File: src/rtl/dmem_arbiter_pkg.sv
// Shared definitions for the data-memory arbiter: FSM state encodings,
// requester ids and the default memory depth.
package dmem_arbiter_pkg;

    typedef enum logic [1:0] {
        IDLE   = 2'd0,
        ACCESS = 2'd1,
        RESP   = 2'd2
    } state_e;

    localparam logic        REQ_ID0       = 1'b0;
    localparam logic        REQ_ID1       = 1'b1;
    localparam int unsigned NUM_REQ       = 2;
    localparam int          DEFAULT_DEPTH = 32;

endpackage

File: src/rtl/dmem_arbiter_pick2.sv
// Combinational two-way picker. Define DMEM_ARB_RR_EN for round-robin tie
// breaking; otherwise requester 0 always wins a tie.
module dmem_arb_pick2
    import dmem_arbiter_pkg::*;
(
    input  logic [1:0] req_i,
    input  logic       last_grant_i,
    output logic       winner_o,
    output logic       valid_o
);

    always_comb begin
        valid_o  = |req_i;
        winner_o = REQ_ID0;
        if (req_i == 2'b10) begin
            winner_o = REQ_ID1;
        end else if (req_i == 2'b11) begin
`ifdef DMEM_ARB_RR_EN
            winner_o = ~last_grant_i;
`else
            winner_o = REQ_ID0;
`endif
        end
    end

`ifndef DMEM_ARB_RR_EN
    logic unused_last_grant;
    assign unused_last_grant = last_grant_i;
`endif

endmodule

File: src/rtl/dmem_arbiter.sv
// Two-requester arbiter/sequencer for the single-port data memory.
// Tie policy is selected inside dmem_arb_pick2 by the DMEM_ARB_RR_EN macro.
module dmem_arbiter
    import dmem_arbiter_pkg::*;
#(
    parameter int DATA_W = 32,
    parameter int ADDR_W = 32,
    parameter int DEPTH  = DEFAULT_DEPTH
) (
    input  logic              clk_i,
    input  logic              rst_i,
    input  logic              r0_req_i,
    input  logic              r0_we_i,
    input  logic [ADDR_W-1:0] r0_addr_i,
    input  logic [DATA_W-1:0] r0_wdata_i,
    output logic              r0_gnt_o,
    output logic              r0_ack_o,
    output logic [DATA_W-1:0] r0_rdata_o,
    output logic              r0_err_o,
    input  logic              r1_req_i,
    input  logic              r1_we_i,
    input  logic [ADDR_W-1:0] r1_addr_i,
    input  logic [DATA_W-1:0] r1_wdata_i,
    output logic              r1_gnt_o,
    output logic              r1_ack_o,
    output logic [DATA_W-1:0] r1_rdata_o,
    output logic              r1_err_o,
    output logic              mem_write_o,
    output logic              mem_read_o,
    output logic [ADDR_W-1:0] mem_addr_o,
    output logic [DATA_W-1:0] mem_data_o,
    input  logic [DATA_W-1:0] mem_data_i
);

    localparam logic [ADDR_W-1:0] DEPTH_A = ADDR_W'(DEPTH);

    state_e            state_q, state_d;
    logic              id_q, id_d;
    logic              we_q, we_d;
    logic [ADDR_W-1:0] addr_q, addr_d;
    logic [DATA_W-1:0] wdata_q, wdata_d;
    logic              oob_q, oob_d;
    logic              last_grant_q, last_grant_d;

    logic              pick_id, pick_valid;
    logic              sel_we;
    logic [ADDR_W-1:0] sel_addr;
    logic [DATA_W-1:0] sel_wdata;
    logic [NUM_REQ-1:0] gnt_vec, ack_vec, err_vec;
    logic [DATA_W-1:0]  rdata_resp;
    logic [DATA_W-1:0]  rdata_vec [NUM_REQ];

    dmem_arb_pick2 u_pick (
        .req_i       ({r1_req_i, r0_req_i}),
        .last_grant_i(last_grant_q),
        .winner_o    (pick_id),
        .valid_o     (pick_valid)
    );

    assign sel_we    = pick_id ? r1_we_i    : r0_we_i;
    assign sel_addr  = pick_id ? r1_addr_i  : r0_addr_i;
    assign sel_wdata = pick_id ? r1_wdata_i : r0_wdata_i;

    always_ff @(posedge clk_i) begin
        if (rst_i) begin
            state_q      <= IDLE;
            id_q         <= REQ_ID0;
            we_q         <= 1'b0;
            addr_q       <= '0;
            wdata_q      <= '0;
            oob_q        <= 1'b0;
            // Reset to requester 1 so requester 0 wins the first tie.
            last_grant_q <= REQ_ID1;
        end else begin
            state_q      <= state_d;
            id_q         <= id_d;
            we_q         <= we_d;
            addr_q       <= addr_d;
            wdata_q      <= wdata_d;
            oob_q        <= oob_d;
            last_grant_q <= last_grant_d;
        end
    end

    always_comb begin
        state_d      = state_q;
        id_d         = id_q;
        we_d         = we_q;
        addr_d       = addr_q;
        wdata_d      = wdata_q;
        oob_d        = oob_q;
        last_grant_d = last_grant_q;
        mem_write_o  = 1'b0;
        mem_read_o   = 1'b0;
        gnt_vec      = '0;
        ack_vec      = '0;
        err_vec      = '0;
        rdata_resp   = '0;
        case (state_q)
            IDLE: begin
                if (pick_valid) begin
                    id_d    = pick_id;
                    we_d    = sel_we;
                    addr_d  = sel_addr;
                    wdata_d = sel_wdata;
                    oob_d   = (sel_addr >= DEPTH_A);
                    state_d = ACCESS;
                end
            end
            ACCESS: begin
                gnt_vec[id_q] = 1'b1;
                mem_write_o   = !oob_q && we_q;
                mem_read_o    = !oob_q && !we_q;
                last_grant_d  = id_q;
                state_d       = RESP;
            end
            RESP: begin
                ack_vec[id_q] = 1'b1;
                err_vec[id_q] = oob_q;
                // The memory registered its read data at the edge ending ACCESS.
                if (!we_q && !oob_q) begin
                    rdata_resp = mem_data_i;
                end
                state_d = IDLE;
            end
            default: state_d = IDLE;
        endcase
    end

    generate
        for (genvar gi = 0; gi < NUM_REQ; gi++) begin : g_rdata
            assign rdata_vec[gi] = ack_vec[gi] ? rdata_resp : '0;
        end
    endgenerate

    assign r0_gnt_o   = gnt_vec[0];
    assign r1_gnt_o   = gnt_vec[1];
    assign r0_ack_o   = ack_vec[0];
    assign r1_ack_o   = ack_vec[1];
    assign r0_err_o   = err_vec[0];
    assign r1_err_o   = err_vec[1];
    assign r0_rdata_o = rdata_vec[0];
    assign r1_rdata_o = rdata_vec[1];
    assign mem_addr_o = addr_q;
    assign mem_data_o = wdata_q;

endmodule

File: config.mk
export PLATFORM = asap7
export DESIGN_NAME = dmem_arbiter
export DESIGN_NICKNAME = d
export VERILOG_FILES = /design/src/rtl/dmem_arbiter_pkg.sv /design/src/rtl/dmem_arbiter_pick2.sv /design/src/rtl/dmem_arbiter.sv
export SDC_FILE = /design/constraint.sdc
export NUM_CORES = 1
export LEC_CHECK = 0
export ABC_CLOCK_PERIOD_IN_PS = 230
export BUFFER_PORTS_ARGS = -buffer_cell BUFx4_ASAP7_75t_R
export CAP_MARGIN = 0
export CORE_ASPECT_RATIO = 0.6
export CORE_MARGIN = 3
export CORE_UTILIZATION = 41
export CORNER = TC
export DETAILED_ROUTE_END_ITERATION = 12
export PLACE_DENSITY = 0.78
export SLEW_MARGIN = 20
export SYNTH_ARGS = -nofsm -noshare
export SYNTH_HDL_FRONTEND = slang
export SYNTH_HIERARCHICAL = 1
export SYNTH_MINIMUM_KEEP_SIZE = 0
export SYNTH_SLANG_ARGS = --single-unit
File: constraint.sdc
# times in ps, capacitances in fF
create_clock -name clk_i -period 230 [get_ports clk_i]
set_clock_uncertainty 20 [all_clocks]
set_input_delay 46 -clock clk_i [delete_from_list [all_inputs] [get_ports clk_i]]
set_output_delay 46 -clock clk_i [all_outputs]
set_load 2 [all_outputs]
File: asap7_excerpts/config.mk
# Some lines of asap7/config.mk
# A value set with ?= is a default, which the design's own settings replace.
export DONT_USE_CELLS          = *x1p*_ASAP7* *xp*_ASAP7*
export DONT_USE_CELLS          += SDF* ICG*
export MIN_ROUTING_LAYER       ?= M2
export MIN_CLK_ROUTING_LAYER   ?= M4
export MAX_ROUTING_LAYER       ?= M7
File: asap7_excerpts/tech.lef
# Some lines of asap7/lef/asap7_tech_1x_201209.lef
LAYER M1
  TYPE ROUTING ;
  DIRECTION VERTICAL ;
  PITCH 0.036 ;
  WIDTH 0.018 ;
END M1
LAYER M2
  TYPE ROUTING ;
  DIRECTION HORIZONTAL ;
  WIDTH 0.018 ;
  PITCH 0.045 0.036 ;
END M2
LAYER M3
  TYPE ROUTING ;
  DIRECTION VERTICAL ;
  PITCH 0.036 ;
  WIDTH 0.018 ;
END M3
LAYER M4
  TYPE ROUTING ;
  DIRECTION HORIZONTAL ;
  PITCH 0.048 ;
  WIDTH 0.024 ;
END M4
LAYER M5
  TYPE ROUTING ;
  DIRECTION VERTICAL ;
  PITCH 0.048 ;
  WIDTH 0.024 ;
END M5
LAYER M6
  TYPE ROUTING ;
  DIRECTION HORIZONTAL ;
  PITCH 0.064 ;
  WIDTH 0.032 ;
END M6
LAYER M7
  TYPE ROUTING ;
  DIRECTION VERTICAL ;
  PITCH 0.064 ;
  WIDTH 0.032 ;
  TYPE ROUTING ;
  DIRECTION VERTICAL ;
END M7
# Some lines of asap7/lef/asap7sc7p5t_28_R_1x_220121a.lef
SITE asap7sc7p5t
  CLASS CORE ;
  SIZE 0.054 BY 0.270 ;
END asap7sc7p5t
File: asap7_excerpts/setRC.tcl
# Some lines of asap7/setRC.tcl
# kohm/um and fF/um, for estimates until the routed wires are extracted.
set_layer_rc -layer M2 -resistance 4.62311E-02 -capacitance 1.84542E-01
set_layer_rc -layer M3 -resistance 3.63251E-02 -capacitance 1.53955E-01
set_layer_rc -layer M4 -resistance 2.03083E-02 -capacitance 1.89434E-01
set_layer_rc -layer M5 -resistance 1.93005E-02 -capacitance 1.71593E-01
set_layer_rc -layer M6 -resistance 1.18619E-02 -capacitance 1.76146E-01
set_layer_rc -layer M7 -resistance 1.25311E-02 -capacitance 1.47030E-01
set_wire_rc -signal -resistance 3.23151E-02 -capacitance 1.73323E-01
set_wire_rc -clock -resistance 5.13971E-02 -capacitance 1.44549E-01
File: asap7_excerpts/cells.lib
/* An excerpt, not the whole library; the values are those that the flow read. Cells: for some kinds
   of gate, the type with the most total area after synthesis of the first run. Some cells of the
   worst setup path after layout of the first run are included. Delay tables are given for some arcs
   of that path. All files have the units and conditions of the first. Everything else is left out.
   */
/* asap7/lib/NLDM/asap7sc7p5t_AO_RVT_TT_nldm_211120.lib.gz */
library (asap7sc7p5t_AO_RVT_TT_nldm_211120) {
  delay_model : table_lookup;
  capacitive_load_unit (1,ff);
  leakage_power_unit : "1pW";
  time_unit : "1ps";
  voltage_unit : "1V";
  input_threshold_pct_fall : 50;
  input_threshold_pct_rise : 50;
  nom_temperature : 25;
  nom_voltage : 0.7;
  output_threshold_pct_fall : 50;
  output_threshold_pct_rise : 50;
  slew_lower_threshold_pct_fall : 10;
  slew_lower_threshold_pct_rise : 10;
  slew_upper_threshold_pct_fall : 90;
  slew_upper_threshold_pct_rise : 90;
  operating_conditions (PVT_0P7V_25C) {
    process : 1;
    temperature : 25;
    voltage : 0.7;
  }
  cell (AO21x1_ASAP7_75t_R) {
    area : 0.08748;
    leakage_power () {
      value : 121.333;
    }
    pin (Y) {
      direction : output;
      function : "(A1 * A2) + (B)";
    }
    pin (A1) {
      direction : input;
      capacitance : 0.556025;
    }
    pin (A2) {
      direction : input;
      capacitance : 0.57002;
    }
    pin (B) {
      direction : input;
      capacitance : 0.570737;
    }
  }
}
/* asap7/lib/NLDM/asap7sc7p5t_INVBUF_RVT_TT_nldm_220122.lib.gz */
library (asap7sc7p5t_INVBUF_RVT_TT_nldm_211120) {
  lu_table_template (delay_template_7x7_x1) {
    variable_1 : input_net_transition;
    variable_2 : total_output_net_capacitance;
  }
  cell (BUFx4f_ASAP7_75t_R) {
    area : 0.11664;
    pin (Y) {
      direction : output;
      function : "A";
      timing () {
        related_pin : "A";
        timing_sense : positive_unate;
        timing_type : combinational;
        cell_rise (delay_template_7x7_x1) {
          index_1 ("5, 10, 20, 40, 80, 160, 320");
          index_2 ("2.88, 5.76, 11.52, 23.04, 46.08, 92.16, 184.32");
          values ( \
            "16.4517, 19.7201, 25.7617, 37.3911, 60.3865, 106.334, 197.976", \
            "18.1406, 21.4667, 27.5154, 39.1462, 62.1463, 108.011, 199.651", \
            "21.4466, 24.7324, 30.7449, 42.3014, 65.3089, 111.178, 202.82", \
            "26.5543, 29.9432, 36.0322, 47.7255, 70.6173, 116.476, 208.111", \
            "33.5694, 37.0291, 43.1207, 54.7874, 77.8229, 123.516, 215.26", \
            "42.7992, 46.5613, 52.7835, 64.3543, 87.3616, 133.341, 225.055", \
            "54.4709, 58.7479, 65.3142, 77.0035, 99.8476, 146.332, 237.401" \
          );
        }
      }
    }
    pin (A) {
      direction : input;
      capacitance : 1.00419;
    }
  }
}
/* asap7/lib/NLDM/asap7sc7p5t_OA_RVT_TT_nldm_211120.lib.gz */
library (asap7sc7p5t_OA_RVT_TT_nldm_211120) {
  cell (OA211x2_ASAP7_75t_R) {
    area : 0.11664;
    leakage_power () {
      value : 158.446;
    }
    pin (Y) {
      direction : output;
      function : "(A1 * B * C) + (A2 * B * C)";
    }
    pin (A1) {
      direction : input;
      capacitance : 0.488092;
    }
    pin (A2) {
      direction : input;
      capacitance : 0.516908;
    }
    pin (B) {
      direction : input;
      capacitance : 0.393812;
    }
    pin (C) {
      direction : input;
      capacitance : 0.404454;
    }
  }
}
/* asap7/lib/NLDM/asap7sc7p5t_SEQ_RVT_TT_nldm_220123.lib */
library (asap7sc7p5t_SEQ_RVT_TT_nldm_220123) {
  lu_table_template (delay_template_7x7) {
    variable_1 : input_net_transition;
    variable_2 : total_output_net_capacitance;
  }
  cell (DFFHQNx1_ASAP7_75t_R) {
    area : 0.2916;
    leakage_power () {
      value : 229.737;
    }
    pin (QN) {
      direction : output;
      function : "IQN";
      timing () {
        related_pin : "CLK";
        timing_sense : non_unate;
        timing_type : rising_edge;
        cell_fall (delay_template_7x7) {
          index_1 ("5, 10, 20, 40, 80, 160, 320");
          index_2 ("0.72, 1.44, 2.88, 5.76, 11.52, 23.04, 46.08");
          values ( \
            "45.3965, 50.6291, 58.9449, 71.3712, 92.0028, 130.155, 205.035", \
            "47.1353, 52.3665, 60.6831, 73.1098, 93.7363, 131.906, 206.78", \
            "50.4067, 55.6394, 63.9543, 76.3841, 97.0178, 135.181, 210.049", \
            "56.0443, 61.2689, 69.5821, 82.014, 102.663, 140.816, 215.688", \
            "63.7522, 69.0054, 77.3232, 89.7627, 110.403, 148.556, 223.446", \
            "74.2208, 79.4393, 87.7537, 100.194, 120.85, 159.017, 233.905", \
            "88.24, 93.4425, 101.744, 114.199, 134.848, 173.039, 247.907" \
          );
        }
      }
    }
    pin (CLK) {
      direction : input;
      capacitance : 0.474736;
    }
    pin (D) {
      direction : input;
      capacitance : 0.558822;
    }
    ff (IQN,IQNN) {
      clocked_on : "CLK";
      next_state : "!D";
    }
  }
}
/* asap7/lib/NLDM/asap7sc7p5t_SIMPLE_RVT_TT_nldm_211120.lib.gz */
library (asap7sc7p5t_SIMPLE_RVT_TT_nldm_211120) {
  lu_table_template (delay_template_7x7_x1) {
    variable_1 : input_net_transition;
    variable_2 : total_output_net_capacitance;
  }
  cell (AND3x1_ASAP7_75t_R) {
    area : 0.08748;
    leakage_power () {
      value : 100.76;
    }
    pin (Y) {
      direction : output;
      function : "(A * B * C)";
    }
    pin (A) {
      direction : input;
      capacitance : 0.589755;
    }
    pin (B) {
      direction : input;
      capacitance : 0.553015;
    }
    pin (C) {
      direction : input;
      capacitance : 0.55229;
    }
  }
  cell (AND3x4_ASAP7_75t_R) {
    area : 0.20412;
    pin (Y) {
      direction : output;
      function : "(A * B * C)";
      timing () {
        related_pin : "C";
        timing_sense : positive_unate;
        timing_type : combinational;
        cell_rise (delay_template_7x7_x1) {
          index_1 ("5, 10, 20, 40, 80, 160, 320");
          index_2 ("2.88, 5.76, 11.52, 23.04, 46.08, 92.16, 184.32");
          values ( \
            "27.9807, 32.2054, 39.2313, 51.5948, 74.9552, 120.961, 212.702", \
            "29.1977, 33.4311, 40.4512, 52.8164, 76.175, 122.193, 213.932", \
            "31.2124, 35.4305, 42.4532, 54.8187, 78.1851, 124.199, 215.941", \
            "34.5504, 38.8005, 45.8211, 58.2186, 81.5913, 127.594, 219.334", \
            "39.4374, 43.837, 51.0378, 63.6578, 87.092, 133.154, 224.854", \
            "46.3679, 50.9219, 58.3003, 71.0348, 94.6331, 140.882, 232.65", \
            "54.2965, 59.2569, 67.0111, 80.1116, 103.843, 149.985, 241.94" \
          );
        }
      }
    }
    pin (A) {
      direction : input;
      capacitance : 0.994911;
    }
    pin (B) {
      direction : input;
      capacitance : 0.952843;
    }
    pin (C) {
      direction : input;
      capacitance : 0.984791;
    }
  }
  cell (OR2x2_ASAP7_75t_R) {
    area : 0.08748;
    leakage_power () {
      value : 150.186;
    }
    pin (Y) {
      direction : output;
      function : "(A) + (B)";
    }
    pin (A) {
      direction : input;
      capacitance : 0.506717;
    }
    pin (B) {
      direction : input;
      capacitance : 0.520764;
    }
  }
}
* Yosys cells after proc, flatten, opt, wreduce, memory -nomap -nowiden
Cells that the tools add are included.
Storage, ports and cells: register bits 69, bits in latches 0, memory bits (writable) 0, bits in read-only memories 0, bits of input ports 166, output and inout bits 136, word-level logic and storage cells 39, memories 0
Operators by class: add/subtract/negate cells 0, $mul 0, div/mod/pow operators 0, order comparisons 3, eq/ne operators 4, shifts and indexed selects 0, multiplexer cells 17, bitwise logic cells 1, reduce and logical (&&, ||, !) cells 8
Operators with widths (number):
- 32-bit 2-to-1 mux | 6
- 32-bit by 6-bit >= comparator with 1-bit output, second input constant | 1
- 2-bit 2-to-1 mux | 4
- 1-bit 2-to-1 mux | 5
- 2-bit equality test, second input constant | 2
- 2-bit case mux with 2 select lines | 1
- 1-bit logical AND | 3
- 2-bit AND | 1
- 2-bit by 1-bit equality test with 1-bit output, second input constant | 1
- 1-bit zero test | 2
- 2-bit zero test | 1
- 1-bit by 2-bit less-than comparator with 1-bit output, second input constant | 1
- 2-bit != test, second input constant | 1
- 2-bit AND reduction | 1
- 2-bit OR reduction | 1
- 1-bit demux with 1-bit select | 1
- 1-bit >= comparator, second input constant | 1

* Longest topological paths before layout
Gate-level depths: netlist of the first run.
depth after elaboration 6, mapped depth 8, depth with buffers taken out 6

* Modules after synthesis
The synthesis of the first run kept the hierarchy.
By module, submodules not included:
- dmem_arbiter | times used 1, cells an instance 555, area each 61.907 sq um, sequential area each 20.412 sq um
- dmem_arb_pick2 | times used 1, cells an instance 3, area each 0.379 sq um, sequential area each 0.000 sq um

* Worst setup path after synthesis of the first run
OpenSTA, ideal clock, no wires.
path kind reg-to-output, start point reg state_q[1], end point out r0_rdata_o[10], data arrival time 201.1 ps, data required time 164.0 ps, slack -37.1 ps, stages on the path, launching flop included 5, buffers on the path 1, path through DFFHQNx1 > INVx1 > AND3x1 > BUFx2 > AND3x1
Between the ends: longest elaborated chain between the ends 3, elaborated cells between the ends (all ways) 4, classes of those cells eq/ne: 1; mux: 3
RTL lines:
- from (decl) | RTL line dmem_arbiter.sv:37 | state_e state_q, state_d;
- from (signal assigned) | RTL line dmem_arbiter.sv:75 | state_q <= state_d;
- 2-bit equality test (*) | RTL line dmem_arbiter.sv:99 | case (state_q)
- 32-bit 2-to-1 mux or 2-bit 2-to-1 mux (tied branches) | RTL line dmem_arbiter.sv:99
- 32-bit 2-to-1 mux (*) | RTL line dmem_arbiter.sv:132 | assign rdata_vec[gi] = ack_vec[gi] ? rdata_resp : '0;
- to (decl) | RTL line dmem_arbiter.sv:18 | output logic [DATA_W-1:0] r0_rdata_o,
Every way passes the cells marked *; elsewhere a longest branch is shown, timed or not.

* Final worst setup path of the first run
start point reg state_q[1], end point out r0_rdata_o[21]
Same word-level chain as after synthesis.

* Use of the excerpt's cells after synthesis of the first run
Cells by type:
- DFFHQNx1 | number 70, area of all instances 20.412 sq um
- OA211x2 | number 66, area of all instances 7.698 sq um
- AND3x1 | number 69, area of all instances 6.036 sq um
- AO21x1 | number 66, area of all instances 5.774 sq um
- OR2x2 | number 65, area of all instances 5.686 sq um
- BUFx4f | number 1, area of all instances 0.117 sq um
- other types (21) | number 221, area of all instances 16.563 sq um
- all cells | number 558, area of all instances 62.286 sq um

* Cell delays on the worst setup path of the routed design of the first run
Extracted parasitics: loads include the wires, and delays are computed at the effective capacitance, not at the whole load.
Start of the path: path kind reg-to-output, launch clock arrival 62.6 ps
Arcs:
- DFFHQNx1 | arc CLK->QN, edges rise->fall, wire delay to the input 0.0 ps, slew at the input 22.9 ps, fanout 2, load 1.96 fF, cell delay 59.4 ps
- INVx2 | arc A->Y, edges fall->rise, wire delay to the input 0.1 ps, slew at the input 29.2 ps, fanout 3, load 3.94 fF, cell delay 19.6 ps
- AND3x4 | arc C->Y, edges rise->rise, wire delay to the input 0.3 ps, slew at the input 24.5 ps, fanout 5, load 11.08 fF, cell delay 41.4 ps
- BUFx12f | arc A->Y, edges rise->rise, wire delay to the input 2.0 ps, slew at the input 35.3 ps, fanout 8, load 9.54 fF, cell delay 25.2 ps
- AND3x1 | arc A->Y, edges rise->rise, wire delay to the input 1.4 ps, slew at the input 14.4 ps, fanout 1, load 1.37 fF, cell delay 27.8 ps
- BUFx4f | arc A->Y, edges rise->rise, wire delay to the input 0.1 ps, slew at the input 18.9 ps, fanout 1, load 2.42 fF, cell delay 20.4 ps
End of the path: data arrival time 260.8 ps, data required time 164.0 ps, slack -96.8 ps

==> impl_metrics.ini, run 1 <==
[outcome]
status = finished with violations
violations = negative setup slack

[setup_path]
worst_ep_arrival_time_ps = 261
cp_slowest_stage_delay_ps = 59
critPathKind = reg -> out
worstPathMaxFanout = 8
crit_family = simple AND/OR/NAND/NOR gates
critical_path.cell_chain = INVx2 -> AND3x4 -> BUFx12f -> AND3x1 -> BUFx4f
worst-path-buf-inv = 3
critPathLaunch = state_q[1]
cp-start-kind = register
slowest_stage = DFFHQNx1
worst_setup_path_end_kind = primary output
crit_required_ps = 164
r2r-start = state_q[0]

[placement]
port_buffers = 301
dp_hpwl_mm = 2.32
dp_slack_ps = -32.4
gp_congestion = 0.559

[timing]
grt_setup_unrepaired = yes
hold_ws_ps = 6.04
fin_crit_ps = 327
finalMaxSlewViolations = 0
setup_ws_ps = -96.8
timing.final.crit_share_pct = 142
finalSetupViolCount = 140
setup_tns_ps = -8562
tightest_slew_ps = 68.5
hold_viol = 0
max_slew_margin_pct = 78.6
fmax_mhz = 3060

[pwr]
pwr-share-comb_pct = 45.4
peakVddDrop_uv = 5090
leakage_nw = 130
total_power_w = 0.00121
switching_power_w = 0.000370
power.density_nw_per_um2 = 11000
swShare_pct = 30.7
clock_power_share_pct = 19.6
seqPwrFrac_pct = 34.9
p_int_w = 0.000837

[die]
dieHeight_um = 15.5
rows = 34
design.core.area_um2 = 145
die_area_um2 = 339
initial_utilization_pct = 42.5
io_pins = 302
die_x_um = 21.8

[detailed_routing]
drt-m2-wl_um = 932
routed_wl_mm = 2.97
num_vias = 6889
wl_m3_mm = 1.13
ant_nets = 0
drcViolationCount = 0
wl_m4_um = 609
wl_per_cell_um = 3.08
via_per_inst = 7.14
dr.pass1.iters = 3
drtIter0Drc = 142

[clocking]
clock-sinks = 69
cts_made_buffers = 9
clock_latency_ps = 63
tritoncts = done
clk_pin_slew_ps = 25
root_buffer = BUFx4
htree_num_levels = 3
clk_path_buf_depth = 2

[yosys]
yosysWarnings = 33
syn_area_um2 = 61.8
postSynthNetCount = 720
postSynthAreaPerCell_um2 = 0.112
synth_cells = 554

[layout]
nets = 1059
area_delta_synth_final_pct = 77.7
antenna_cells = 0
drive_gt1_share_pct = 71.1

[global_route]
grt_max_degree = 37
track_usage_pct = 9.76
grt_pass1_wl_mm = 4.05
grt_pass1_vias = 6318
grt-ovfl-total = 0

[worst_hold_path]
hp-class = in -> reg
worstHoldStart = rst_i

[flow_run]
maxCapViolCount = 0
## cells in the final DEF (no fill, tap or decap), drive strengths merged, types with 2 or more instances in the layout
cell	count
BUF	382
AND3	75
AND2	69
OR5	11
OAI21	2
OR3	3
INV	80
OR2	66
AO21	64
NAND2	2
OA211	66
DFFHQN	69
## repair_timing
action                     CTS  global route
cloned                      14             3
hold endpoints to repair     1             0
setup buffers               12            13
hold buffers                 2             0
pin swaps                   37            72
resized for setup          108            96
setup endpoints to repair  139           177
## per-layer routing
metal  part of all wire [%]  GRT usage [%]
M2                       31           18.1
M3                       38           15.4
M4                       20           9.61
M5                       10           5.89
M6                        0              0
M7                        0              0
## tightest hold or removal path, cell delays in order
cell      delay [ps]
BUFx2             13
BUFx4             22
BUFx2             17
AOI211x1           8
## power groups by stage
stage	clock network, W	logic, W	registers (W)
2_1_floorplan	0	0.000275	0.000435
3_3_place_gp	0	0.000464	0.000435
3_5_place_dp	0	0.000469	0.000436
4_1_cts	0.000238	0.000524	0.000421
5_1_grt	0.000250	0.000570	0.000423
6_report	0.000237	0.000549	0.000422
## state kept, by name, summed over array words and instances, names as in the netlist
signal,cells
state_q,2
mem_data_o,32
we_q,1
id_q,1
mem_addr_o,32
oob_q,1
## final timing paths
kind / depth (start not counted) / slack [ps] / end
min: 4 / 6 / mem_addr_o[13]
min reg2reg: 2 / 58 / mem_addr_o[13]
max reg2reg: 6 / -49 / oob_q
max: 5 / -97 / r0_rdata_o[21]
## per-stage QoR
stage / util [%] / cells / area, um2
2_1_floorplan: - / 554 / 66.5
3_3_place_gp: 67.9 / 909 / 98.6
5_1_grt: 75.6 / 965 / 110
4_1_cts: 73.2 / 951 / 106
3_5_place_dp: 67.9 / 909 / 98.6
6_report: 75.6 / 965 / 110
## area by class of cell
cell class              instances  area (um2)
repair buffers                372        43.0
multi-input cells             366        39.7
fillers                       706        35.5
flip-flops and latches         69        20.1
inverters                      75        3.40
well taps                      68        1.98
clock buffers                  10        1.12
clock inverters                 5       0.423
Power figures use the tool's default switching activity.
==> run 2, diff against run 1 <==
--- a/config.mk
+++ b/config.mk
@@ -14,9 +14,8 @@
 export CORNER = TC
 export DETAILED_ROUTE_END_ITERATION = 12
 export PLACE_DENSITY = 0.78
+export SKIP_LAST_GASP = 1
 export SLEW_MARGIN = 20
 export SYNTH_ARGS = -nofsm -noshare
 export SYNTH_HDL_FRONTEND = slang
-export SYNTH_HIERARCHICAL = 1
-export SYNTH_MINIMUM_KEEP_SIZE = 0
 export SYNTH_SLANG_ARGS = --single-unit
==> run 2 against run 1 <==
  * The flow still finishes with violations (negative setup slack)
  * Clock power grew 35%
  * First-iteration DRC count grew 49%
  * Power grew 15%
  * Non-clock buffer count grew 72
  * Worst hold slack gained 6.7 ps
  * Register-to-register slack lost 22 ps
  * Core utilization grew 6.2 points
  * Synthesized area grew 1.9%
  * Fmax shrank 0.39%
  * Setup slack lost 1.3 ps
  * Cell count grew 8.8%
  * Combinational power grew 16%
  * Critical path type unchanged
  * Largest cell class unchanged
  * Largest power group unchanged
==> impl_metrics.ini, run 2 <==
[outcome]
status = finished with violations
violations = negative setup slack

[setup_path]
critPathLaunch = state_q[1]
crit_family = flip-flops
endpoint = r1_rdata_o[0]
r2r-start = state_q[0]
worstPathMaxFanout = 5
cp-start-kind = register
crit_required_ps = 164
critical_path.cell_chain = INVx2 -> AND3x4 -> AND3x1 -> BUFx4
crit_cells = 4
worst_ep_arrival_time_ps = 262
r2r_slack_ps = -71
worst-r2r-cell-count = 8
cp_slowest_stage_delay_ps = 81
critPathKind = reg -> out
worst-path-buf-inv = 2
worst_setup_path_end_kind = primary output
r2r_end = mem_addr_o[7]
slowest_stage = DFFHQNx2

[layout]
layout_common_cells = 202 x BUFx4, 121 x AND3x1, 95 x BUFx4f
nets = 1143
seqCellArea_um2 = 20.1
antenna_cells = 0
multiInputGateArea_um2 = 42.2
final.fill_count = 636
mostFrequentLayoutCell = BUFx4
drive_gt1_share_pct = 63.5
area_delta_synth_final_pct = 89.9

[clocking]
clock-sinks = 69
clock_latency_ps = 63
root_buffer = BUFx4
tritoncts = done
clk_pin_slew_ps = 23
clk_path_buf_depth = 2
htree_num_levels = 3
cts_made_buffers = 9

[yosys]
syn_area_um2 = 62.9
async_flop_share_pct = 0
synth_seq_area_share_pct = 32.0
synth.most_common_cell = AND3x1
netlist_top_cells_area = DFFHQNx1 32%, AND3x1 19%, OA211x2 12%
yosysTopAreaCell = DFFHQNx1
synth-main-ff-cell = DFFHQNx1
ys_seq_elements = 69
synth_cells = 566
synth_cell_types = 27
postSynthNetCount = 732
yosys-top-cells-count = 135 x AND3x1, 74 x INVx1, 69 x DFFHQNx1, 65 x NAND2x1
postSynthAreaPerCell_um2 = 0.111
yosysWarnings = 1
synth_top_area_share_pct = 32.0

[timing]
tightest_slew_ps = 78.3
grt_setup_unrepaired = yes
setup_tns_ps = -10708
setup_ws_ps = -98.1
timing.final.crit_share_pct = 143
hold_viol = 0
hold_ws_ps = 12.7
fin_crit_ps = 328
fmax_mhz = 3050
finalSetupViolCount = 142
finalMaxSlewViolations = 0
max_slew_margin_pct = 75.5

[die]
rows = 34
design.core.area_um2 = 146
die_area_um2 = 343
die_x_um = 22.0
dieHeight_um = 15.6
initial_utilization_pct = 43.0
io_pins = 302

[detailed_routing]
num_vias = 7424
ant_nets = 0
drcViolationCount = 0
routed_wl_mm = 3.04
wl_m4_um = 535
wl_per_cell_um = 2.89
drtIter0Drc = 212
via_per_inst = 7.07
drt-m2-wl_um = 917
wl_m3_mm = 1.24
dr.pass1.iters = 4

[global_route]
grt_max_degree = 36
grt_pass1_wl_mm = 4.23
grt-ovfl-total = 0
grt_pass1_vias = 6771
track_usage_pct = 10.0

[worst_hold_path]
hp-class = in -> reg

[placement]
dp_hpwl_mm = 2.30
dp_slack_ps = -33.6
gp_congestion = 0.572
port_buffers = 301

[pwr]
peakVddDrop_uv = 5640
leakage_nw = 134
power.density_nw_per_um2 = 11700

[flow_run]
maxCapViolCount = 0
## run 2: kinds of logic after synthesis
logic type / count (synthesis) / synth area share, %
AO/OA/AOI/OAI: 140 / 23.7
AND/OR/NAND/NOR: 226 / 32.1
flip-flops: 69 / 32.0
buffers and inverters: 131 / 12.3
## run 2: worst min-delay path by stage
stage / start / end / slack [ps] / cells past startpoint
after floorplan: rst_i / state_q[0] / 23 / 1
after global placement: mem_addr_o[13] / mem_addr_o[13] / 50 / 2
after detailed placement: mem_addr_o[13] / mem_addr_o[13] / 51 / 2
after CTS: rst_i / state_q[0] / 11 / 4
after global routing: rst_i / id_q / 10 / 4
final: rst_i / id_q / 13 / 4
## run 2: worst min-delay path: stages
cell and delay, ps:
BUFx2 14, BUFx4 25, AO221x1 19, INVx1 7
## run 2: power breakdown
| part | total [W] | switching (W) | internal [W] |
|---|---|---|---|
| combinational | 0.000638 | 0.000266 | 0.000372 |
| sequential | 0.000434 | 0.0000254 | 0.000409 |
| clock | 0.000320 | 0.000146 | 0.000175 |
| total | 0.00139 | 0.000437 | 0.000956 |
## run 2: layout make-up
class | instances | area share (%)
Sequential cell | 69 | 16.9
Multi-Input combinational cell | 376 | 35.3
Clock inverter | 4 | 0.329
Inverter | 75 | 2.83
Timing Repair Buffer | 444 | 41.3
Clock buffer | 12 | 1.60
Tap cell | 68 | 1.66
Timing Repair inverter | 2 | 0.110
## run 2: metrics by stage
step | utilization (%) | cell area [um2] | power, W | std cells
CTS | 78.1 | 114 | 0.00134 | 1018
finish | 81.7 | 119 | 0.00139 | 1050
detailed placement | 66.7 | 97.6 | 0.000899 | 918
floorplan | - | 65.8 | 0.000704 | 566
global placement | 66.7 | 97.6 | 0.000894 | 918
global route | 81.7 | 119 | 0.00143 | 1050
## run 2: what timing repair did
action | in CTS | in global routing
endpoints found under the hold margin | 4 | 0
gates resized for setup | 173 | 81
hold buffers | 2 | 0
endpoints found under the setup margin | 196 | 203
pin swaps | 101 | 38
setup buffers | 58 | 32
cloned | 24 | 0
## run 2: routing by layer
layer,up-vias,global-route usage (%)
M1,2798,-
M2,3760,18.2
M3,653,17.3
M4,209,7.87
M5,2,6.46
M6,2,0
M7,-,0
==> run 3, diff against run 2 <==
--- a/config.mk
+++ b/config.mk
@@ -12,6 +12,7 @@
 export CORE_MARGIN = 3
 export CORE_UTILIZATION = 41
 export CORNER = TC
+export CTS_BUF_LIST = BUFx16f_ASAP7_75t_R
 export DETAILED_ROUTE_END_ITERATION = 12
 export PLACE_DENSITY = 0.78
 export SKIP_LAST_GASP = 1
==> run 3 against run 2 <==
  * The flow still finishes with violations (negative setup slack)
  * Power rose by 8.7%
  * Fmax grew 7.2%
  * Global-route usage fell by 0.16 points
  * First-iteration DRC count decreased by 16%
  * Cell area is 5.3% lower
  * Core utilization is 4.4 points lower
  * Critical path type unchanged
==> impl_metrics.ini, run 3 (synthesized netlist as in run 2, its figures left out) <==
[pwr]
swShare_pct = 29.6
total_power_w = 0.00151
pwr-share-comb_pct = 35.8
p_int_w = 0.00107
peakVddDrop_uv = 7540
switching_power_w = 0.000448
power.density_nw_per_um2 = 13400
seqPwrFrac_pct = 30.1
leakage_nw = 125
clock_power_share_pct = 34.1

[setup_path]
critical_path.cell_chain = INVx3 -> AND3x4 -> AND3x1 -> BUFx4f
worst-path-buf-inv = 2
cp_slowest_stage_delay_ps = 76
worst_setup_path_end_kind = primary output
cp-start-kind = register
worst-r2r-cell-count = 7
worst_ep_arrival_time_ps = 240
crit_required_ps = 164
crit_cells = 4
critPathKind = reg -> out
worstPathMaxFanout = 8
slowest_stage = DFFHQNx2
crit_family = flip-flops

[layout]
area_delta_synth_final_pct = 79.8
drive_gt1_share_pct = 60.4
antenna_cells = 0
layout_common_cells = 254 x BUFx4, 121 x AND3x1, 71 x INVx1
nets = 1067
mostFrequentLayoutCell = BUFx4

[timing]
setup_ws_ps = -76.1
fin_crit_ps = 306
max_slew_margin_pct = 76.0
hold_ws_ps = 18.9
timing.final.crit_share_pct = 133
tightest_slew_ps = 76.8
finalSetupViolCount = 139
setup_tns_ps = -8712
fmax_mhz = 3270
grt_setup_unrepaired = yes
hold_viol = 0
finalMaxSlewViolations = 0

[placement]
dp_hpwl_mm = 2.30
gp_congestion = 0.572
port_buffers = 301

[clocking]
clock_latency_ps = 47
clock-sinks = 69
cts_made_buffers = 9
tritoncts = done
root_buffer = BUFx16f
clk_path_buf_depth = 2
htree_num_levels = 3
clk_pin_slew_ps = 11

[worst_hold_path]
hold_depth = 3
hp-class = in -> reg

[global_route]
grt_pass1_wl_mm = 4.15
grt_pass1_vias = 6613
grt-ovfl-total = 0
grt_max_degree = 36
track_usage_pct = 9.86

[outcome]
violations = negative setup slack
status = finished with violations

[die]
die_area_um2 = 343
die_x_um = 22.0
rows = 34
design.core.area_um2 = 146
dieHeight_um = 15.6
io_pins = 302
initial_utilization_pct = 43.0

[detailed_routing]
via_per_inst = 7.21
num_vias = 7023
wl_per_cell_um = 3.04
ant_nets = 0
drcViolationCount = 0
routed_wl_mm = 2.96
drtIter0Drc = 179
dr.pass1.iters = 4

[flow_run]
maxCapViolCount = 0
-- run 3: layout make-up --
type                            instances  area, um2
Clock inverter                          5      0.452
Inverter                               75       3.44
Multi-Input combinational cell        376       42.1
Sequential cell                        69       20.1
Timing Repair Buffer                  368       41.3
Timing Repair inverter                  2      0.131
Clock buffer                           11       3.53
Fill cell                             685       33.1
Tap cell                               68       1.98
-- run 3: stage by stage --
step	cell area, um2	util [%]	instances	setup WS [ps]
3_5_place_dp	97.6	66.7	918	-33.6
3_3_place_gp	97.6	66.7	918	-29.0
4_1_cts	111	75.8	970	-74.0
6_report	113	77.4	974	-76.1
2_1_floorplan	65.8	-	566	-12.4
5_1_grt	113	77.4	974	-81.6
-- run 3: power by group through the flow --
stage	Clock, W	Combinational [W]	Sequential, W
final	0.000516	0.000542	0.000456
after global routing	0.000530	0.000564	0.000459
after CTS	0.000518	0.000524	0.000452
after detailed placement	0	0.000447	0.000452
after global placement	0	0.000442	0.000451
after floorplan	0	0.000255	0.000449
-- run 3: layer usage --
| metal | wire (um) | share of wire (%) | global-route usage (%) |
|---|---|---|---|
| M2 | 888 | 30 | 17.7 |
| M5 | 342 | 12 | 6.50 |
| M7 | 0 | 0 | 0 |
| M3 | 1190 | 40 | 16.8 |
| M4 | 539 | 18 | 8.15 |
| M6 | 0 | 0 | 0 |
-- run 3: tightest hold or removal path, stage by stage --
cell,delay [ps]
BUFx2,15
BUFx4,27
NOR2x2,12
-- run 3: final timing paths --
kind                        from              to  slack, ps
setup / recovery      state_q[1]  r0_rdata_o[21]        -76
hold / removal             rst_i      state_q[0]         19
setup reg to reg      state_q[1]   mem_addr_o[7]        -63
hold reg to reg   mem_addr_o[13]  mem_addr_o[13]         56
-- run 3: repair_timing --
item,CTS,global route
gates resized for setup,148,36
endpoints found under the hold margin,1,0
hold buffers,1,0
gates cloned,24,0
setup endpoints to repair,135,139
setup buffers,11,5
pin swaps,85,63
